File: config.mk
export PLATFORM = asap7
export DESIGN_NAME = input_port_ctrl
export DESIGN_NICKNAME = d
export VERILOG_FILES = /design/src/rtl/input_port_ctrl.sv
export SDC_FILE = /design/constraint.sdc
export NUM_CORES = 1
export LEC_CHECK = 0
export BUFFER_PORTS_ARGS = -buffer_cell BUFx2_ASAP7_75t_R
export CELL_PAD_IN_SITES_DETAIL_PLACEMENT = 1
export CELL_PAD_IN_SITES_GLOBAL_PLACEMENT = 2
export CORE_ASPECT_RATIO = 1.75
export CORE_MARGIN = 1
export CORE_UTILIZATION = 42
export CORNER = BC
export DETAILED_ROUTE_END_ITERATION = 16
export PLACE_DENSITY = 0.89
export SYNTH_ARGS = -nofsm -noshare
export SYNTH_HDL_FRONTEND = slang
export SYNTH_SLANG_ARGS = --single-unit
File: constraint.sdc
# times in ps, capacitances in fF
create_clock -name clk -period 540 [get_ports clk]
set_input_delay 0 -clock clk [delete_from_list [all_inputs] [get_ports clk]]
set_output_delay 0 -clock clk [all_outputs]
set_load 0.5 [all_outputs]
File: src/rtl/input_port_ctrl.sv
// Router input port: buffers single-flit packets, routes the head flit through an
// external XY routing table, requests the chosen output port and forwards on grant.
module input_port_ctrl #(
  parameter int DATA_W    = 32,
  parameter int DEPTH     = 4,
  parameter int PTR_W     = 2,
  parameter int NUM_PORTS = 5,
  parameter int ADDR_SZ   = 4,
  parameter int BITS_DIR  = 3
) (
  input  logic                 clk,
  input  logic                 rst_n,
  input  logic                 in_valid,
  input  logic [DATA_W-1:0]    in_data,
  output logic                 in_ready,
  output logic [ADDR_SZ-1:0]   table_addr,
  input  logic [BITS_DIR-1:0]  table_data,
  output logic [NUM_PORTS-1:0] out_req,
  input  logic                 out_gnt,
  output logic                 out_valid,
  output logic [DATA_W-1:0]    out_data,
  output logic [PTR_W:0]       occupancy,
  output logic [1:0]           dbg_state
);

  // Handshakes: upstream flit moves when in_valid && in_ready at posedge clk;
  // out_req is held until out_gnt is seen in REQ; out_valid lasts one cycle (SEND).

  typedef enum logic [1:0] {
    S_IDLE  = 2'd0,
    S_ROUTE = 2'd1,
    S_REQ   = 2'd2,
    S_SEND  = 2'd3
  } state_t;

  localparam logic [PTR_W:0]    DEPTH_C     = (PTR_W+1)'(DEPTH);
  localparam logic [BITS_DIR-1:0] NUM_PORTS_C = BITS_DIR'(NUM_PORTS);

  logic [DATA_W-1:0]   r_mem [DEPTH];
  logic [PTR_W-1:0]    r_rd_ptr;
  logic [PTR_W-1:0]    r_wr_ptr;
  logic [PTR_W:0]      r_count;
  state_t              r_state;
  state_t              w_next;
  logic [BITS_DIR-1:0] r_dir;
  logic                r_out_valid;
  logic [DATA_W-1:0]   r_out_data;

  logic                w_in_ready;
  logic                w_push;
  logic                w_pop;
  logic                w_dir_ok;
  logic [DATA_W-1:0]   w_head;
  logic [NUM_PORTS-1:0] w_req;

  assign w_in_ready = (r_count != DEPTH_C);
  assign w_push     = in_valid && w_in_ready;
  assign w_pop      = (r_state == S_SEND);
  assign w_head     = r_mem[r_rd_ptr];
  assign w_dir_ok   = (r_dir < NUM_PORTS_C);

  // Storage needs no reset: only entries counted by r_count are ever read.
  always_ff @(posedge clk) begin
    if (w_push) begin
      r_mem[r_wr_ptr] <= in_data;
    end
  end

  always_ff @(posedge clk) begin
    if (!rst_n) begin
      r_rd_ptr <= '0;
      r_wr_ptr <= '0;
      r_count  <= '0;
    end else begin
      if (w_push) r_wr_ptr <= r_wr_ptr + 1'b1;
      if (w_pop)  r_rd_ptr <= r_rd_ptr + 1'b1;
      case ({w_push, w_pop})
        2'b10:   r_count <= r_count + 1'b1;
        2'b01:   r_count <= r_count - 1'b1;
        default: r_count <= r_count;
      endcase
    end
  end

  always_comb begin
    w_next = r_state;
    case (r_state)
      S_IDLE:  if (r_count != '0) w_next = S_ROUTE;
      S_ROUTE: w_next = S_REQ;
      // An out-of-range direction never requests, so it can never be granted.
      S_REQ:   if (out_gnt && w_dir_ok) w_next = S_SEND;
      S_SEND:  w_next = S_IDLE;
      default: w_next = S_IDLE;
    endcase
  end

  always_comb begin
    w_req = '0;
    if (r_state == S_REQ && w_dir_ok) begin
      w_req[r_dir] = 1'b1;
    end
  end

  always_ff @(posedge clk) begin
    if (!rst_n) begin
      r_state     <= S_IDLE;
      r_dir       <= '0;
      r_out_valid <= 1'b0;
      r_out_data  <= '0;
    end else begin
      r_state <= w_next;
      if (r_state == S_ROUTE) r_dir <= table_data;
      r_out_valid <= (w_next == S_SEND);
      r_out_data  <= (w_next == S_SEND) ? w_head : '0;
    end
  end

  assign in_ready   = w_in_ready;
  assign table_addr = w_head[ADDR_SZ-1:0];
  assign out_req    = w_req;
  assign out_valid  = r_out_valid;
  assign out_data   = r_out_data;
  assign occupancy  = r_count;
  assign dbg_state  = r_state;

endmodule

==> results of run 1 <==
## per-layer routing
layer  GRT usage  wire, um  vias up
M2         0.173       875     4383
M4        0.0285       139       57
M7             0         0        -
M1             -         -     3224
M6             0         0        0
M5        0.0226        50        0
M3         0.202      1300      263
## synth_stat cells
library cell | n | share of area
INVx1 | 140 | 0.056
BUFx6f | 17 | 0.022
BUFx3 | 8 | 0.0064
INVx4 | 1 | 0.00079
OR3x1 | 5 | 0.0040
DFFHQNx1 | 175 | 0.46
AND2x2 | 8 | 0.0064
NOR2x1 | 2 | 0.0016
AND4x1 | 1 | 0.00093
XNOR2x2 | 2 | 0.0029
AND3x1 | 105 | 0.083
AO21x2 | 70 | 0.065
OA21x2 | 38 | 0.035
OR2x2 | 4 | 0.0032
AOI21x1 | 33 | 0.035
AND4x2 | 1 | 0.0011
OA211x2 | 67 | 0.071
NAND2x2 | 1 | 0.0013
XOR2x2 | 1 | 0.0015
OAI21x1 | 1 | 0.0011
BUFx2 | 45 | 0.030
AOI211x1 | 1 | 0.0016
AO21x1 | 66 | 0.052
NAND2x1 | 69 | 0.055
## metrics by stage
stage	power [mW]	util	hold slack, ps
floorplan	1.01	-	3.58
global placement	1.04	0.442	19.6
detailed placement	1.04	0.443	20.1
CTS	1.65	0.514	0.160
global route	1.68	0.514	1.20
finish	1.64	0.514	1.24
## logic make-up after synthesis
group           synth area share
compound gates             0.261
buf+inv                    0.115
simple gates               0.157
flops                      0.463
xor+xnor                 0.00437
## repair_timing
| item | in CTS | in global routing |
|---|---|---|
| hold buffers | 151 | 0 |
| hold endpoints to repair | 143 | 0 |
| setup buffers | 0 | 0 |
## power by group through the flow
stage / logic, mW / registers, mW / clock network, mW
after floorplan: 0.277 / 0.734 / 0
after global placement: 0.297 / 0.743 / 0
after detailed placement: 0.300 / 0.744 / 0
after CTS: 0.340 / 0.731 / 0.577
after global routing: 0.357 / 0.735 / 0.592
final: 0.340 / 0.730 / 0.572
## final timing paths
check | startpoint | endpoint | slack [ps]
worst max-delay path | flop | table_addr[3] | 205
worst min-delay path | in_valid | occupancy[1] | 1
worst max register to register | flop | out_data[30] | 224
worst min register to register | r_mem[3][31] | r_mem[3][31] | 45
## final cells by class
class	instances	area [um^2]	share of cell area
inverter	141	6.23	0.0465
clock inverter	1	0.0729	0.000545
timing repair buffer	243	18.0	0.135
tap	158	4.61	0.0344
multi-input combinational	475	46.5	0.348
clock buffer	30	7.25	0.0542
sequential	175	51.1	0.382
## sequential cells by signal (all words and copies together) (netlist names), named ones only
name and flops:
out_data 32, r_rd_ptr 2, occupancy 3, dbg_state 2
r_dir 3, r_wr_ptr 2, r_mem 128, out_valid 1
## worst max-delay path, stage by stage (launching register included)
cell      delay, ps
DFFHQNx1        103
INVx1           104
AO21x1           41
BUFx2            15
==> impl_metrics.py, run 1 <==
metrics = {
    "route": {
        "num_vias": 7927,
        "wl_per_cell_um": 1.94,
        "antenna_left": 0,
        "first_iter_violations": 166,
        "routed_wirelength_um": 2370,
        "dr.pass1.iters": 4,
        "viasPerCell": 6.48,
        "drc_errors": 0,
    },
    "final_layout": {
        "finalNonFillerCells": 1223,
        "areaGrowthSynthToFinish_pct": 21.4,
        "final_common_cell": "BUFx2",
        "diodes": 0,
        "finalNetCount": 1092,
        "layout_common_cells": "BUFx2, DFFHQNx1, INVx1",
        "num-fill-cells": 1844,
        "fin_area_um2": 134,
        "layout-drive-gt1-share": 0.441,
    },
    "global_route": {
        "grt_max_degree": 66,
        "overflow": 0,
        "grt_usage": 0.0883,
        "grt_pass1_wl_um": 3760,
        "grt_pass1_vias": 7928,
    },
    "place": {
        "dpl_worst_slack_ps": 230,
        "routabilityCongestion": 0.527,
        "hpwl_um": 1360,
        "port_buffers": 86,
        "place_area_um2": 115,
        "dpl.cell_count": 1041,
    },
    "floorplanning": {
        "coreArea_um2": 260,
        "die_w_um": 14.2,
        "ios": 87,
        "die_y_um": 23.4,
        "fp.dieArea_um2": 334,
        "start_util": 0.423,
        "num_rows": 79,
    },
    "run_status": {
        "run_status": "finished clean",
    },
    "cts": {
        "cts_buffer_depth": 2,
        "cts_sinks": 175,
        "h-tree-depth": 4,
        "cts_buffers": 17,
        "cts-root-buf": "BUFx8",
        "clk_pin_slew_ps": 11,
        "cts_tree": "done",
        "clk_latency_ps": 62,
        "cts_resized": 0,
    },
    "pwr": {
        "switching_share": 0.246,
        "p_sw_uw": 404,
        "comb_power_share": 0.207,
        "p_leak_nw": 82.2,
        "power_frac_clock": 0.348,
        "vdd_drop_max_v": 0.00354,
        "powerDensity_mw_per_mm2": 12300,
        "p_int_mw": 1.24,
        "seqPwrFrac": 0.445,
    },
    "yosys": {
        "synth_area_um2": 110,
        "ys_ff_latch": 175,
        "synth_nets": 900,
        "synth_cell_types": 24,
        "yosys_warnings": 1,
        "seq_area_frac_synth": 0.463,
        "synth.avg_cell_area_um2": 0.128,
        "netlist_instances": 861,
    },
    "min_path": {
        "hold_path_depth": 5,
        "hp-class": "in2reg",
    },
    "setup_path": {
        "cp_max_fo": 33,
        "crit_arrival_ps": 335,
        "worst_ep_required_time_ps": 540,
        "worstSetupStartpointType": "flop",
        "r2r_cells": 3,
        "crit_type": "reg2out",
        "crit_path_end_kind": "output pin",
    },
    "sta": {
        "fin_worst_skew_ps": 7.47,
        "fmax_mhz": 2990,
        "hold_viol": 0,
        "maxSlewHeadroom": 0.341,
        "rsz0062_at_grt": "false",
        "tns_ps": 0,
        "tightestPinTransition_ps": 211,
        "fin_crit_ps": 335,
        "drv_slew": 0,
        "setup_viol": 0,
        "fin_crit_sh": 0.620,
        "setup_slack_ps": 205,
    },
    "job": {
        "maxCapViolCount": 0,
    },
}
(Power assumes the default switching activity.)
==> run 2: changes to the inputs <==
ABC_AREA = 1   (was default)
CORE_UTILIZATION = 39   (was 42)
PLACE_DENSITY = 0.82   (was 0.89)
clock period = 334 ps   (was 540 ps; I/O delays follow)
==> run 2 against run 1 <==
Clock power increased by 77%. Combinational power increased by 69%. Sequential power grew 67%. Routed wire length fell by 4.2%. Power increased by 71%. Design area is 0.87% lower. Global-route usage fell by 0.43 points. First-iteration DRC count shrank 39%. Register-to-register slack got worse by 140 ps. Worst hold slack gained 4.5 ps. Utilization shrank 0.89 points. Highest routed layer unchanged.
==> impl_metrics.py, run 2 <==
metrics = {
    "cts": {
        "cts_sinks": 175,
        "cts_buffer_depth": 2,
        "cts_resized": 0,
        "cts-root-buf": "BUFx8",
        "cts_setup_buffers": 0,
        "h-tree-depth": 4,
        "clk_latency_ps": 60,
        "cts_tree": "done",
        "cts_buffers": 17,
        "clk_pin_slew_ps": 10,
    },
    "yosys": {
        "synth_nets": 797,
        "synth_flop_cell": "DFFHQNx1",
        "synth.avg_cell_area_um2": 0.138,
        "synth.area.top_cells": "DFFHQNx1, OA21x2, NAND2x1",
        "synth_top_area_share": 0.490,
        "yosysMostFrequentCell": "DFFHQNx1",
        "ys_ff_latch": 175,
        "synth_common_cells": "DFFHQNx1, NAND2x1, OA21x2",
        "netlist_instances": 758,
        "seq_area_frac_synth": 0.490,
        "yosys_warnings": 1,
        "synth_cell_types": 23,
        "synth-async-reset-ratio": 0,
        "yosysTopAreaCell": "DFFHQNx1",
        "synth_area_um2": 104,
    },
    "floorplanning": {
        "die_w_um": 14.4,
        "fp.dieArea_um2": 339,
        "die_y_um": 23.6,
        "coreArea_um2": 263,
        "start_util": 0.397,
        "num_rows": 79,
        "ios": 87,
    },
    "setup_path": {
        "crit_arrival_ps": 304,
        "crit_path_end_kind": "flop",
        "crit_type": "reg2reg",
        "cp_max_fo": 33,
        "r2r_cells": 8,
        "worstSetupStartpointType": "flop",
        "worst_ep_required_time_ps": 384,
    },
    "sta": {
        "fin_crit_ps": 255,
        "hold_viol": 0,
        "fmax_mhz": 3930,
        "setup_viol": 0,
        "fin_hold_ws_ps": 5.75,
        "fin_crit_sh": 0.763,
        "tns_ps": 0,
        "maxSlewHeadroom": 0.546,
        "fin_worst_skew_ps": 6.39,
        "tightestPinTransition_ps": 145,
        "rsz0062_at_grt": "false",
        "drv_slew": 0,
    },
    "route": {
        "drc_errors": 0,
        "dr.pass1.iters": 4,
        "routed_wirelength_um": 2270,
        "viasPerCell": 6.16,
        "num_vias": 7264,
        "wl_per_cell_um": 1.92,
        "antenna_left": 0,
        "first_iter_violations": 102,
    },
    "final_layout": {
        "diodes": 0,
        "areaGrowthSynthToFinish_pct": 27.2,
        "final_util": 0.505,
        "finalNetCount": 1047,
        "top_register": "r_mem",
        "layout_common_cells": "BUFx2, DFFHQNx1, NAND2x1, OA21x2, AO21x1",
        "num-fill-cells": 1735,
        "largest_register_ffs": 128,
        "final_common_cell": "BUFx2",
        "layout-drive-gt1-share": 0.465,
    },
    "pwr": {
        "vdd_drop_max_v": 0.00664,
        "p_leak_nw": 82.3,
        "powerDensity_mw_per_mm2": 21200,
    },
    "place": {
        "routabilityCongestion": 0.527,
        "port_buffers": 86,
        "hpwl_um": 1370,
    },
    "min_path": {
        "hp-class": "in2reg",
        "hold_path_depth": 6,
    },
    "global_route": {
        "grt_usage": 0.0840,
        "grt_max_degree": 65,
        "grt_pass1_wl_um": 3700,
        "overflow": 0,
        "grt_pass1_vias": 7609,
    },
    "job": {
        "maxCapViolCount": 0,
    },
    "run_status": {
        "run_status": "finished clean",
    },
}
[run 2: changes by cell type in the layout (fill, tap and decap cells not counted), moves of 5 or more]
cell,delta
AND3x1,-99
AO21x1,+63
AO21x2,-70
BUFx2,+32
BUFx3,+7
BUFx4f,-7
INVx1,-89
NAND2x1,+72
NOR2x1,+5
OA211x2,-67
OA21x2,+103
OR3x1,-5
[run 2: routing by layer]
metal / track usage / share of wire / vias up / wire length [um]
M1: - / - / 3000 / -
M2: 0.168 / 0.38 / 3966 / 855
M3: 0.190 / 0.54 / 247 / 1230
M4: 0.0248 / 0.060 / 51 / 136
M5: 0.0218 / 0.022 / 0 / 50
M6: 0 / 0 / 0 / 0
M7: 0 / 0 / - / 0
[run 2: critical path, cell delays in order, from the launching register on]
cell      delay [ps]
DFFHQNx1          53
NAND2x2           20
OAI21x1           25
NOR2x2            20
NAND2x2           28
BUFx6f            29
NAND2x1           17
OA21x2            18
BUFx2             13
[run 2: worst paths after layout]
path | slack, ps | start | end
worst max register to register | 79 | occupancy[0] | r_mem[2][11]
worst min register to register | 44 | r_mem[2][22] | out_data[22]
worst min-delay path | 6 | table_data[2] | r_dir[2]
worst max-delay path | 79 | occupancy[0] | r_mem[2][11]
[run 2: report_power, final]
part	switching (mW)	total (mW)	internal (mW)
clock network	0.351	1.01	0.657
registers	0.128	1.22	1.10
logic	0.213	0.576	0.363
total	0.693	2.81	2.11
[run 2: logic make-up (layout without fill, tap and decap cells)]
group | after synthesis | in the layout | synth area share
DFF | 175 | 175 | 0.490
xor gates and xnor gates | 1 | 1 | 0.00154
AOI/OAI and AO/OA | 304 | 304 | 0.285
and+or+nand+nor | 172 | 172 | 0.149
buffers and inverters | 106 | 369 | 0.0750
[run 2: layout make-up]
cell class                 instances  area (um^2)  area share
timing repair buffer             284         21.0       0.159
multi-input combinational        477         45.4       0.342
inverter                          53         2.39      0.0180
clock buffer                      24         7.44      0.0561
tap                              158         4.61      0.0348
clock inverter                     8        0.685     0.00517
sequential                       175         51.0       0.385
[run 2: stage by stage]
| step | total power, mW | area, um^2 | setup slack (ps) | instances |
|---|---|---|---|---|
| 2_1_floorplan | 1.68 | 104 | 136 | 758 |
| 3_3_place_gp | 1.72 | 111 | 97.7 | 963 |
| 3_5_place_dp | 1.74 | 111 | 91.5 | 963 |
| 4_1_cts | 2.82 | 133 | 83.8 | 1179 |
| 5_1_grt | 2.88 | 133 | 72.6 | 1179 |
| 6_report | 2.81 | 133 | 79.2 | 1179 |
[run 2: repair_timing]
item,CTS,global route
hold endpoints to repair,147,0
endpoints found under the setup margin,0,0
hold buffers,184,0
